**config.mk**
```make
export PLATFORM = ihp-sg13g2
export DESIGN_NAME = latency_meas_sequencer_flat
export DESIGN_NICKNAME = d
export VERILOG_FILES = /design/src/rtl/lat_meas_pkg.sv /design/src/rtl/latency_meas_sequencer_if.sv /design/src/rtl/lat_stats_accum.sv /design/src/rtl/latency_meas_sequencer.sv /design/src/flat_wrapper.sv
export SDC_FILE = /design/constraint.sdc
export NUM_CORES = 1
export LEC_CHECK = 0
export ABC_AREA = 0
export BUFFER_PORTS_ARGS = -buffer_cell sg13g2_buf_4
export CORE_UTILIZATION = 50
export DETAILED_ROUTE_END_ITERATION = 8
export PLACE_DENSITY = 0.71
export SLEW_MARGIN = 20
export SYNTH_ARGS = -nofsm -noshare
export SYNTH_HDL_FRONTEND = slang
export SYNTH_SLANG_ARGS = --single-unit
```
**constraint.sdc**
```tcl
create_clock -name CLK -period 2.3 [get_ports CLK]
set_input_delay 0.115 -clock CLK [delete_from_list [all_inputs] [get_ports CLK]]
set_output_delay 0.115 -clock CLK [all_outputs]
set_load 0.01 [all_outputs]
```
**src/rtl/lat_meas_pkg.sv**
```systemverilog
// ============================================================================
// lat_meas_pkg: shared FSM state encoding and timing constants for the
// display-latency trial sequencer.   Rev 1.0
// ============================================================================
`default_nettype none

package lat_meas_pkg;

  typedef enum logic [2:0] {
    IDLE        = 3'd0,
    CLEAR       = 3'd1,
    ARM         = 3'd2,
    WAIT_DONE   = 3'd3,
    CAPTURE     = 3'd4,
    GAP         = 3'd5,
    FINISH      = 3'd6,
    CLEAR_ABORT = 3'd7
  } lat_state_e;

  localparam int unsigned CLEAR_LEN          = 2;
  localparam int unsigned DEF_TRIAL_W        = 8;
  localparam int unsigned DEF_SUM_W          = 40;
  localparam int unsigned DEF_GAP_CYCLES     = 148_500_000;
  localparam int unsigned DEF_TIMEOUT_CYCLES = 297_000_000;

  // Terminal value of a 0-based 32-bit timer that spans 'cycles' cycles.
  function automatic logic [31:0] last_tick(input int unsigned cycles);
    return 32'(cycles - 1);
  endfunction

endpackage

`default_nettype wire

```
**src/rtl/latency_meas_sequencer_if.sv**
```systemverilog
// ============================================================================
// latency_meas_sequencer_if: clear/start/done/delay handshake between the
// sequencer (master) and the video pattern generator (slave).   Rev 1.0
// ============================================================================
`default_nettype none

interface latency_meas_sequencer_if;
  logic        clear_out;
  logic        start_out;
  logic        done_in;
  logic [31:0] delay_in;

  modport master (
    output clear_out,
    output start_out,
    input  done_in,
    input  delay_in
  );

  modport slave (
    input  clear_out,
    input  start_out,
    output done_in,
    output delay_in
  );
endinterface

`default_nettype wire

```
**src/rtl/lat_stats_accum.sv**
```systemverilog
// ============================================================================
// lat_stats_accum: last/sum/success-count statistics over captured delays;
// min/max tracking exists only when LAT_MINMAX_EN is defined.   Rev 1.0
// ============================================================================
`default_nettype none

module lat_stats_accum
  import lat_meas_pkg::*;
#(
  parameter int unsigned TRIAL_W = DEF_TRIAL_W,
  parameter int unsigned SUM_W   = DEF_SUM_W
) (
  input  logic               CLK,
  input  logic               RST,
  input  logic               clr_i,
  input  logic               cap_i,
  input  logic [31:0]        delay_i,
  output logic [31:0]        last_o,
  output logic [SUM_W-1:0]   sum_o,
  output logic [TRIAL_W-1:0] ok_cnt_o
`ifdef LAT_MINMAX_EN
  ,
  output logic [31:0]        min_o,
  output logic [31:0]        max_o
`endif
);

  localparam logic [TRIAL_W-1:0] CNT_ONE = {{(TRIAL_W-1){1'b0}}, 1'b1};

  logic [31:0]        last_q;
  logic [SUM_W-1:0]   sum_q;
  logic [TRIAL_W-1:0] ok_cnt_q;

  always_ff @(posedge CLK) begin
    if (RST || clr_i) begin
      last_q   <= '0;
      sum_q    <= '0;
      ok_cnt_q <= '0;
    end else if (cap_i) begin
      last_q   <= delay_i;
      sum_q    <= sum_q + {{(SUM_W-32){1'b0}}, delay_i};
      ok_cnt_q <= ok_cnt_q + CNT_ONE;
    end
  end

  assign last_o   = last_q;
  assign sum_o    = sum_q;
  assign ok_cnt_o = ok_cnt_q;

`ifdef LAT_MINMAX_EN
  logic [31:0] min_q;
  logic [31:0] max_q;

  // min starts at all-ones so the first capture always replaces it.
  always_ff @(posedge CLK) begin
    if (RST || clr_i) begin
      min_q <= 32'hFFFF_FFFF;
      max_q <= '0;
    end else if (cap_i) begin
      if (delay_i < min_q) min_q <= delay_i;
      if (delay_i > max_q) max_q <= delay_i;
    end
  end

  assign min_o = min_q;
  assign max_o = max_q;
`endif

endmodule

`default_nettype wire

```
**src/rtl/latency_meas_sequencer.sv**
```systemverilog
// ============================================================================
// latency_meas_sequencer: runs N clear/start/done latency trials against the
// pattern generator and accumulates statistics. Optional: LAT_MINMAX_EN.
// Rev 1.0
// ============================================================================
`default_nettype none

module latency_meas_sequencer
  import lat_meas_pkg::*;
#(
  parameter int unsigned TRIAL_W        = DEF_TRIAL_W,
  parameter int unsigned GAP_CYCLES     = DEF_GAP_CYCLES,
  parameter int unsigned TIMEOUT_CYCLES = DEF_TIMEOUT_CYCLES,
  parameter int unsigned SUM_W          = DEF_SUM_W
) (
  input  logic                       CLK,
  input  logic                       RST,
  input  logic                       run_in,
  input  logic                       abort_in,
  input  logic [TRIAL_W-1:0]         num_trials_in,
  latency_meas_sequencer_if.master   gen,
  output logic                       busy_out,
  output logic                       result_valid_out,
  output logic [TRIAL_W-1:0]         trial_idx_out,
  output logic [TRIAL_W-1:0]         ok_cnt_out,
  output logic [TRIAL_W-1:0]         timeout_cnt_out,
  output logic [31:0]                last_out,
  output logic [SUM_W-1:0]           sum_out
`ifdef LAT_MINMAX_EN
  ,
  output logic [31:0]                min_out,
  output logic [31:0]                max_out
`endif
);

  localparam logic [31:0]        CLR_LAST = last_tick(CLEAR_LEN);
  localparam logic [31:0]        GAP_LAST = last_tick(GAP_CYCLES);
  localparam logic [31:0]        TO_LAST  = last_tick(TIMEOUT_CYCLES);
  localparam logic [TRIAL_W:0]   IDX_ONE  = {{TRIAL_W{1'b0}}, 1'b1};
  localparam logic [TRIAL_W-1:0] CNT_ONE  = {{(TRIAL_W-1){1'b0}}, 1'b1};

  lat_state_e         state_q;
  logic [31:0]        timer_q;
  logic [TRIAL_W-1:0] n_q;
  logic [TRIAL_W-1:0] trial_idx_q;
  logic [TRIAL_W-1:0] timeout_cnt_q;
  logic               clear_q;
  logic               start_q;
  logic               busy_q;
  logic               result_valid_q;

  logic [TRIAL_W:0]   trial_idx_d;
  logic               more_trials;
  logic               run_accept;
  logic               abort_hit;
  logic               stats_clr;
  logic               stats_cap;

  assign trial_idx_d = {1'b0, trial_idx_q} + IDX_ONE;
  assign more_trials = trial_idx_d < {1'b0, n_q};
  assign run_accept  = (state_q == IDLE) && run_in && (num_trials_in != '0);
  // CLEAR_ABORT is excluded so a held abort level still ends in IDLE.
  assign abort_hit   = abort_in && (state_q != IDLE) && (state_q != CLEAR_ABORT);
  assign stats_clr   = run_accept;
  assign stats_cap   = (state_q == CAPTURE) && !abort_hit;

  always_ff @(posedge CLK) begin
    if (RST) begin
      state_q        <= IDLE;
      timer_q        <= '0;
      n_q            <= '0;
      trial_idx_q    <= '0;
      timeout_cnt_q  <= '0;
      clear_q        <= 1'b0;
      start_q        <= 1'b0;
      busy_q         <= 1'b0;
      result_valid_q <= 1'b0;
    end else if (abort_hit) begin
      state_q <= CLEAR_ABORT;
      clear_q <= 1'b1;
      start_q <= 1'b0;
      busy_q  <= 1'b1;
    end else begin
      start_q <= 1'b0;
      case (state_q)
        IDLE: begin
          if (run_accept) begin
            state_q        <= CLEAR;
            n_q            <= num_trials_in;
            trial_idx_q    <= '0;
            timeout_cnt_q  <= '0;
            timer_q        <= '0;
            clear_q        <= 1'b1;
            busy_q         <= 1'b1;
            result_valid_q <= 1'b0;
          end
        end
        CLEAR: begin
          if (timer_q == CLR_LAST) begin
            state_q <= ARM;
            clear_q <= 1'b0;
            start_q <= 1'b1;
          end else begin
            timer_q <= timer_q + 32'd1;
          end
        end
        ARM: begin
          state_q <= WAIT_DONE;
          timer_q <= '0;
        end
        WAIT_DONE: begin
          if (gen.done_in) begin
            state_q <= CAPTURE;
          end else if (timer_q == TO_LAST) begin
            timeout_cnt_q <= timeout_cnt_q + CNT_ONE;
            trial_idx_q   <= trial_idx_d[TRIAL_W-1:0];
            timer_q       <= '0;
            state_q       <= more_trials ? GAP : FINISH;
          end else begin
            timer_q <= timer_q + 32'd1;
          end
        end
        CAPTURE: begin
          trial_idx_q <= trial_idx_d[TRIAL_W-1:0];
          timer_q     <= '0;
          state_q     <= more_trials ? GAP : FINISH;
        end
        GAP: begin
          if (timer_q == GAP_LAST) begin
            state_q <= CLEAR;
            timer_q <= '0;
            clear_q <= 1'b1;
          end else begin
            timer_q <= timer_q + 32'd1;
          end
        end
        FINISH: begin
          state_q        <= IDLE;
          busy_q         <= 1'b0;
          result_valid_q <= 1'b1;
        end
        CLEAR_ABORT: begin
          state_q <= IDLE;
          clear_q <= 1'b0;
          busy_q  <= 1'b0;
        end
        default: begin
          state_q <= IDLE;
          clear_q <= 1'b0;
          busy_q  <= 1'b0;
        end
      endcase
    end
  end

  // Delay settles one cycle after done, so it is sampled during CAPTURE.
  lat_stats_accum #(
    .TRIAL_W (TRIAL_W),
    .SUM_W   (SUM_W)
  ) u_stats (
    .CLK      (CLK),
    .RST      (RST),
    .clr_i    (stats_clr),
    .cap_i    (stats_cap),
    .delay_i  (gen.delay_in),
    .last_o   (last_out),
    .sum_o    (sum_out),
    .ok_cnt_o (ok_cnt_out)
`ifdef LAT_MINMAX_EN
    ,
    .min_o    (min_out),
    .max_o    (max_out)
`endif
  );

  assign gen.clear_out       = clear_q;
  assign gen.start_out       = start_q;
  assign busy_out            = busy_q;
  assign result_valid_out    = result_valid_q;
  assign trial_idx_out       = trial_idx_q;
  assign timeout_cnt_out     = timeout_cnt_q;

endmodule

`default_nettype wire

```
**src/flat_wrapper.sv**
```systemverilog
// flat-port wrapper written by rule: the top's interface ports become plain ports
module latency_meas_sequencer_flat import lat_meas_pkg::*;
#(
  parameter int unsigned TRIAL_W        = DEF_TRIAL_W,
  parameter int unsigned GAP_CYCLES     = DEF_GAP_CYCLES,
  parameter int unsigned TIMEOUT_CYCLES = DEF_TIMEOUT_CYCLES,
  parameter int unsigned SUM_W          = DEF_SUM_W
)
  (CLK, RST, run_in, abort_in, num_trials_in, busy_out, result_valid_out, trial_idx_out, ok_cnt_out, timeout_cnt_out, last_out, sum_out, gen_clear_out, gen_start_out, gen_done_in, gen_delay_in);
  latency_meas_sequencer_if gen_i ();
  input  logic CLK;
  input  logic RST;
  input  logic run_in;
  input  logic abort_in;
  input  logic [TRIAL_W-1:0] num_trials_in;
  output logic busy_out;
  output logic result_valid_out;
  output logic [TRIAL_W-1:0] trial_idx_out;
  output logic [TRIAL_W-1:0] ok_cnt_out;
  output logic [TRIAL_W-1:0] timeout_cnt_out;
  output logic [31:0] last_out;
  output logic [SUM_W-1:0] sum_out;
  output wire logic [$bits(gen_i.clear_out)-1:0] gen_clear_out;
  output wire logic [$bits(gen_i.start_out)-1:0] gen_start_out;
  input wire logic [$bits(gen_i.done_in)-1:0] gen_done_in;
  input wire logic [$bits(gen_i.delay_in)-1:0] gen_delay_in;
  assign gen_clear_out = gen_i.clear_out;
  assign gen_start_out = gen_i.start_out;
  assign gen_i.done_in = gen_done_in;
  assign gen_i.delay_in = gen_delay_in;
  latency_meas_sequencer #(.TRIAL_W(TRIAL_W), .GAP_CYCLES(GAP_CYCLES), .TIMEOUT_CYCLES(TIMEOUT_CYCLES), .SUM_W(SUM_W)) u_core (.CLK(CLK), .RST(RST), .run_in(run_in), .abort_in(abort_in), .num_trials_in(num_trials_in), .gen(gen_i), .busy_out(busy_out), .result_valid_out(result_valid_out), .trial_idx_out(trial_idx_out), .ok_cnt_out(ok_cnt_out), .timeout_cnt_out(timeout_cnt_out), .last_out(last_out), .sum_out(sum_out));
endmodule
```
After elaboration in Yosys (flattened, before gate mapping)
Index checks and enable logic that the tools add are counted.
- shifts and indexed selects: 0
- magnitude comparators: 1
- bitwise logic cells: 2
- equal/unequal tests: 19
- divide/modulo/power cells: 0
- multiplexer cells: 31
- reductions and logical operators: 27
- add/subtract/negate cells: 5
- $mul: 0
- operators with widths (operator ; count):
    $mux W32 ; 5
    $pmux W32 S5 ; 1
    $add A40 B32 Y40 ; 1
    $mux W8 ; 5
    $add A32 B1 Y32 const B ; 1
    $eq A32 B1 Y1 const B ; 1
    $eq A32 B28 Y1 const B ; 1
    $eq A32 B29 Y1 const B ; 1
    $pmux W8 S3 ; 1
    $pmux W3 S7 ; 1
    $mux W3 ; 6
    $add A8 B1 Y8 const B ; 2
    $pmux W8 S2 ; 1
    $reduce_and A5 Y1 ; 3
    $eq A3 B3 Y1 const B ; 4
    $reduce_bool A5 Y1 ; 2
    $add A8 B1 Y9 const B ; 1
    $lt A9 B8 Y1 ; 1
    $reduce_bool A3 Y1 ; 3
    $reduce_and A4 Y1 ; 2
    $reduce_bool A8 Y1 ; 1
    $mux W1 ; 7
    $eq A3 B2 Y1 const B ; 2
    $ne A2 B2 Y1 const B ; 3
    other kinds (19) ; 29
- logic and storage cells: 97
- RAM bits: 0
- memories kept: 0
- bits in read-only memories: 0
- latch bits: 0
- bits in registers: 143

Longest topological paths before layout
Gate-level depths: netlist of run 1.
- word-level depth: 7
- gate-level depth with buffers: 14

Hierarchy
Synthesis of run 1 repeated with hierarchy kept, for this count alone.
- cells, all modules: 1148
- area, all modules: 16606.9 µm²
- modules (own cells, without submodules) (module ; times used ; seq. area each (µm²) ; area an instance (µm²) ; cells an instance):
    lat_stats_accum ; 1 ; 3919.1 ; 9469.2 ; 660
    latency_meas_sequencer ; 1 ; 3086.3 ; 7137.7 ; 488

Least setup slack after synthesis of run 1
Ideal clock, no wire load.
- kind: reg-to-reg
- start: register u_core.u_stats.sum_q[3], in the netlist u_core.u_stats.sum_o[3]
- end: register u_core.u_stats.sum_q[39], in the netlist u_core.u_stats.sum_o[39]
- stages on the path, launching flop included: 15
- setup slack: 408 ps
- period minus slack after synthesis: 1892 ps
- library setup time: 125 ps
- buffers on the path: 3
- data arrival time: 1768 ps
- path through: dfrbpq_1 > buf_4 > and2_1 > nor3_2 > a221oi_1 > buf_4 > a221oi_1 > a21o_2 > a221oi_1 > buf_4 > o21ai_1 > a21oi_2 > nor2_2 > or3_1 > a21oi_2
- longest elaborated chain between the ends: 1
- RTL lines (what ; RTL line ; source):
    start: declaration ; lat_stats_accum.sv:31 ; logic [SUM_W-1:0] sum_q;
    start signal: assignment ; lat_stats_accum.sv:41 ; sum_q <= sum_q + {{(SUM_W-32){1'b0}}, delay_i};
    $add A40 B32 Y40 ; lat_stats_accum.sv:41 ;
No other way between the ends.
A chain may end at the register's enable or synchronous reset.

Final worst setup path of run 1
- start: register u_core.u_stats.sum_q[0], in the netlist u_core.u_stats.sum_o[0]
- end: register u_core.u_stats.sum_q[18], in the netlist u_core.u_stats.sum_o[18]
The elaborated chain is that of the path after synthesis.

==> out/metrics.cfg, run 1 <==
[placement]
placed_area_sq_mm=0.01938
io_buffer_count=144
gp_congestion=0.5273
hpwlAfterDp_um=26140

[outcome]
status=finished, violations left
violations=max-fanout violations

[sta]
fin_crit_ns=2.108
fin_crit_sh=0.9164
final_max_slew_viol_count=0
tightest_slew_ns=0.4993
finalSetupTns_ns=0
drv_fanout=1
rsz0062_at_grt=no
max_freq_ghz=0.4745
fin_skew_ns=0.007236
hold_viol_final=0
slew_headroom=0.8009
setup_viol=0

[drt]
highest_layer=Metal4
wl_metal3_um=14500
wl_metal4_um=1147
ant_nets=0
drc=0
dr.pass1.iters=5
metal2_length_um=18540
post_drt_wl_per_cell_um=22.33
wl_um=34190
first_iter_violations=485
dr_total_vias=8643
vias_per_cell=5.645

[setup_path]
worstReg2RegStart=u_core.u_stats.sum_o[0]$_SDFFE_PP0P_
slowest_delay_ns=0.22
crit_slowest_cell=dfrbpq_1
path_cells=a22oi_1 -> or2_1 -> a221oi_1 -> buf_2 -> a221oi_1 -> buf_1 -> a21oi_2 -> a221oi_1 -> o21ai_1 -> a221oi_1 -> o21ai_1 -> a21o_1 -> a21oi_1
start_kind=flip-flop
end_kind=flip-flop
reg2reg_setup_slack_ns=0.19
crit_family=compound AO/OA/AOI/OAI gates
crit_top_cell=a221oi_1
critical_path_class=flip-flop to flip-flop
required_ns=2.54
worstRegToRegCells=13
r2r_end=u_core.u_stats.sum_o[18]$_SDFFE_PP0P_
cp_max_fo=5
cp_data_arrival_time_ns=2.34
path_buf_inv=2

[worst_hold_path]
hold_path_end=u_core.u_stats.last_o[18]$_SDFFE_PP0P_
holdCritPathClass=input pin to flip-flop
hp-start=gen_delay_in[18]
holdPathStages=4

[floorplan]
std_cell_rows=47
die_x_um=217.3
core-area_sq_mm=0.03232
dieArea_sq_mm=0.04724
nWellTaps=0
io_pins=145
die_y_um=217.3
start_util=0.5144

[synthesis]
seq_area_frac_synth=0.4214
synth_area_per_cell_sq_um=14.14
synth_area_sq_mm=0.01663
ys_top_cells_by_count=161 x nor2_1, 143 x dfrbpq_1, 143 x nand2_1
synth_cells=1176
synth.distinct_cells=35
synth_ff_type=dfrbpq_1
ys_warn_count=1
yosysTopAreaCellShare=0.4214
synth.largest_area_cell=dfrbpq_1
synth_most_common_cell=nor2_1
ys_ff_latch=143
synth_area_leaders=dfrbpq_1 42%, nor2_1 7.0%, nand2_1 6.2%

[layout]
antennaDiodeCount=0
finalInstanceArea_sq_mm=0.02165
area_growth_pct=30.20
drive_gt1_frac=0.1372
nets=1563

[global_routing]
grt_usage=0.09659
grt_pass1_vias=8531
grt_overflow=0
antenna_found_initial=0
grt_pass1_wl_um=54710
grt_max_degree=17

[pwr]
cellPowerDensity_mw_per_mm2=370.7
p_int_uw=6183
pwr-share-comb=0.168
seqPwrFrac=0.457
switching_share=0.2293
power.switching_uw=1840
totalPowerFinal_uw=8024
power_frac_clock=0.374
power.leakage_uw=0.8118
ir_worst_vdd_v=0.006691

[clock_network]
cts_tree=done
cts_buffers=49
htreeDepth=5
clockBufferDepth=3
clk_pin_slew_ns=0.03
cts.sinks=143
clkLatencyLatePin_ns=0.37
cts_resized=0
clk_root_buffer_cell=buf_8

[run]
maxCapViolations=0

==> cells by family after synthesis <==
family,count (synthesis),synth area share
AO/OA/AOI/OAI,251,0.1498
multiplexers,2,0.002183
AND/OR/NAND/NOR,542,0.2783
other,1,0.0004365
XOR/XNOR,98,0.08556
buffers and inverters,139,0.06232
flip-flops,143,0.4214
==> power by group through the flow <==
stage | Clock, uW | Sequential [uW] | Combinational [uW]
2_1_floorplan | 0 | 3660 | 904
3_3_place_gp | 0 | 3690 | 1290
3_5_place_dp | 0 | 3700 | 1300
4_1_cts | 3040 | 3670 | 1350
5_1_grt | 3180 | 3680 | 1510
6_report | 3000 | 3670 | 1350
==> worst max-delay path by stage <==
stage                                                from                                    end  slack, ns  depth (start not counted)
global route         u_core.u_stats.sum_o[0]$_SDFFE_PP0P_  u_core.u_stats.sum_o[18]$_SDFFE_PP0P_       0.02                         13
floorplan            u_core.u_stats.sum_o[3]$_SDFFE_PP0P_  u_core.u_stats.sum_o[39]$_SDFFE_PP0P_       0.41                         14
CTS                  u_core.u_stats.sum_o[0]$_SDFFE_PP0P_  u_core.u_stats.sum_o[29]$_SDFFE_PP0P_       0.18                         13
finish               u_core.u_stats.sum_o[0]$_SDFFE_PP0P_  u_core.u_stats.sum_o[18]$_SDFFE_PP0P_       0.19                         13
global placement    u_core.u_stats.sum_o[17]$_SDFFE_PP0P_  u_core.u_stats.sum_o[29]$_SDFFE_PP0P_       0.27                         13
detailed placement   u_core.u_stats.sum_o[0]$_SDFFE_PP0P_  u_core.u_stats.sum_o[18]$_SDFFE_PP0P_       0.23                         12
==> layer usage <==
| layer | GRT usage | vias up |
|---|---|---|
| Metal5 | 0 | - |
| Metal4 | 0.002233 | 0 |
| Metal3 | 0.1437 | 199 |
| Metal2 | 0.2528 | 3848 |
| Metal1 | - | 4596 |
==> cell usage in the layout (no fill, tap or decap), types with 11 or more instances in the layout <==
master / netlist / final
nand2_1: 143 / 143
dlygate4sd3_1: 0 / 41
xor2_1: 47 / 47
a221oi_1: 17 / 17
nor2b_1: 14 / 14
buf_16: 0 / 16
a21o_1: 19 / 19
nand2b_1: 19 / 19
nor3_1: 27 / 27
and2_1: 40 / 40
dfrbpq_1: 143 / 143
nor2_1: 161 / 161
nor4_1: 18 / 18
buf_4: 5 / 144
xnor2_1: 51 / 51
buf_1: 85 / 62
or3_1: 11 / 11
tiehi: 1 / 143
nand4_1: 14 / 14
a21oi_1: 108 / 108
inv_1: 39 / 54
a22oi_1: 11 / 11
o21ai_1: 90 / 90
or2_1: 19 / 19
buf_8: 3 / 33
nand3_1: 41 / 41
==> registers in the layout (all words and copies together), names as in the netlist, 3 cells and up <==
| signal | flops |
|---|---|
| u_core.n_q | 8 |
| u_core.u_stats.last_o | 32 |
| u_core.u_stats.sum_o | 40 |
| u_core.trial_idx_out | 8 |
| u_core.state_q | 3 |
| u_core.timer_q | 32 |
| u_core.timeout_cnt_out | 8 |
| u_core.u_stats.ok_cnt_o | 8 |
==> final cells by class <==
class,count,area [sq um]
clock buffer,49,1504
sequential,143,7005
fill,1612,10670
clock inverter,15,81.65
multi-input combinational,893,8577
inverter,39,212.3
timing repair buffer,249,3228
tie,143,1038
==> through the flow <==
step                      hold slack [ns]  setup WS, ns  instances    util
final                             0.03276        0.1924       1531  0.6697
after global routing              0.03360       0.02365       1531  0.6697
after CTS                         0.02001        0.1833       1530  0.6695
after detailed placement           0.2741        0.2297       1425  0.5997
after global placement             0.2719        0.2694       1425  0.5997
after floorplan                    0.2208        0.4075       1318       -
==> worst reg2reg max path: stages, from the launching register on <==
cell      delay (ns)
dfrbpq_1        0.22
a22oi_1         0.13
or2_1           0.12
a221oi_1        0.07
buf_2           0.11
a221oi_1        0.20
buf_1           0.18
a21oi_2         0.10
a221oi_1        0.20
o21ai_1         0.15
a221oi_1        0.19
o21ai_1         0.12
a21o_1          0.13
a21oi_1         0.07
==> what timing repair did <==
| item | in CTS | in global routing |
|---|---|---|
| setup buffers | 0 | 1 |
| setup endpoints to repair | 0 | 2 |
| hold endpoints to repair | 41 | 0 |
| hold buffers | 41 | 0 |
No activity file was read; power rests on OpenSTA's default activity.
==> run 2, diff against run 1 <==
- CORE_UTILIZATION: 50 -> 42
- PLACE_DENSITY: 0.71 -> 0.61
==> out/metrics.cfg, run 2 (synthesis results as in run 1) <==
[outcome]
status=finished, violations left
violations=max-fanout violations

[sta]
hold_viol_final=0  ; unchanged
max_freq_ghz=0.4701  ; -0.93%
finalSetupTns_ns=0  ; unchanged
tightest_slew_ns=0.4906  ; -0.008767 ns
final_max_slew_viol_count=0  ; unchanged
setup_slack_ns=0.1726  ; -0.01975 ns
rsz0062_at_grt=yes
slew_headroom=0.8044  ; +0.003497
fin_skew_ns=0.007022  ; -0.0002138 ns
fin_crit_ns=2.127  ; +0.01975 ns
drv_fanout=1  ; unchanged
setup_viol=0  ; unchanged
holdWs_ns=0.03892  ; +0.006153 ns
fin_crit_sh=0.9249  ; +0.008585

[clock_network]
cts_buffers=49  ; unchanged
htreeDepth=5  ; unchanged
cts.sinks=143  ; unchanged
cts_resized=0  ; unchanged
cts_tree=done
clk_pin_slew_ns=0.03  ; about the same
clk_root_buffer_cell=buf_8
clockBufferDepth=3  ; unchanged
clkLatencyLatePin_ns=0.37  ; about the same

[setup_path]
cp_data_arrival_time_ns=2.37  ; +0.03 ns
end_kind=flip-flop
reg2reg_setup_slack_ns=0.17  ; -0.02 ns
required_ns=2.54  ; about the same
cp_max_fo=4  ; -1
start_kind=flip-flop
critical_path_class=flip-flop to flip-flop

[pwr]
totalPowerFinal_uw=8053  ; +0.37%
power.leakage_uw=1.217  ; +50%
ir_worst_vdd_v=0.01555  ; +130%
cellPowerDensity_mw_per_mm2=372.1  ; +0.39%

[layout]
largest_register_ffs=40  ; unchanged
nets=1560  ; -0.19%
final_cell_mix=161 x nor2_1, 145 x buf_4, 143 x nand2_1, 143 x dfrbpq_1, 143 x tiehi
antennaDiodeCount=0  ; unchanged
drive_gt1_frac=0.1414  ; +0.004196
finish.utilization=0.5554  ; -0.1144
n_fill_cell=2174  ; +35%
final_common_cell=nor2_1
area_growth_pct=30.16  ; about the same

[floorplan]
core-area_sq_mm=0.03897  ; +21%
dieArea_sq_mm=0.05473  ; +16%
std_cell_rows=52  ; +11%
die_y_um=234.0  ; +7.6%
nWellTaps=0  ; unchanged
io_pins=145  ; unchanged
die_x_um=234.0  ; +7.6%
start_util=0.4267  ; -0.08774

[drt]
vias_per_cell=5.557  ; -1.6%
wl_um=35190  ; +2.9%
dr_total_vias=8491  ; -1.8%
first_iter_violations=457  ; -5.8%
drc=0  ; unchanged
dr.pass1.iters=4  ; -1
ant_nets=0  ; unchanged
post_drt_wl_per_cell_um=23.03  ; +3.1%

[global_routing]
antenna_found_initial=0  ; unchanged
grt_usage=0.08579  ; -0.01080
grt_overflow=0  ; unchanged
grt_pass1_wl_um=55950  ; +2.3%
grt_pass1_vias=8679  ; +1.7%
grt_max_degree=17  ; unchanged

[placement]
gp_congestion=0.5075  ; -3.8%
io_buffer_count=144  ; unchanged
dp_slack_ns=0.1824  ; -0.04732 ns
hpwlAfterDp_um=27100  ; +3.7%

[worst_hold_path]
holdCritPathClass=input pin to flip-flop

[run]
maxCapViolations=0  ; unchanged

==> run 2: metrics by stage <==
step	instance area (sq um)	instances
CTS	21630	1527
global placement	19380	1422
floorplan	17660	1318
detailed placement	19380	1422
finish	21640	1528
global route	21640	1528
==> run 2: path summary, 6_finish.rpt <==
kind | cells past startpoint | to | start
max | 13 | u_core.u_stats.sum_o[18]$_SDFFE_PP0P_ | u_core.u_stats.sum_o[0]$_SDFFE_PP0P_
min | 4 | u_core.u_stats.last_o[18]$_SDFFE_PP0P_ | gen_delay_in[18]
max reg2reg | 13 | u_core.u_stats.sum_o[18]$_SDFFE_PP0P_ | u_core.u_stats.sum_o[0]$_SDFFE_PP0P_
min reg2reg | 2 | u_core.u_stats.last_o[9]$_SDFFE_PP0P_ | u_core.u_stats.last_o[9]$_SDFFE_PP0P_
==> run 2: critical path, stage by stage, from the launching register on <==
cell and delay (ns):
dfrbpq_1 0.20, a22oi_1 0.13, or2_1 0.11, a221oi_1 0.07, buf_2 0.11, a221oi_1 0.25, buf_1 0.18, a21oi_2 0.10
a221oi_1 0.19, o21ai_1 0.14, a221oi_1 0.20, o21ai_1 0.12, a21o_1 0.13, a21oi_1 0.06
==> run 2: where the power goes <==
part	total [uW]	switching (uW)	internal, uW
Combinational	1360	831	530
Sequential	3670	103	3570
Clock	3020	936	2080
==> run 2: metal layers <==
metal / up-vias / global-route usage / wire length (um) / share of wire
Metal3: 94 / 0.1350 / 15180 / 0.43
Metal4: 0 / 0.0008757 / 579 / 0.016
Metal1: 4593 / - / - / -
Metal2: 3804 / 0.2155 / 19430 / 0.55
Metal5: - / 0 / 0 / 0
==> run 2: cell type report <==
class,instances,area (sq um),share of cell area
clock inverters,15,81.65,0.003773
tie cells,143,1038,0.04796
flip-flops and latches,143,7005,0.3237
multi-input cells,893,8577,0.3963
clock buffers,49,1504,0.06951
inverters,39,212.3,0.009810
repair buffers,246,3222,0.1489
==> run 2: repair_timing <==
action / in CTS / in global routing
hold buffers: 41 / 0
hold endpoints to repair: 42 / 0
setup endpoints to repair: 0 / 3
setup buffers: 0 / 1
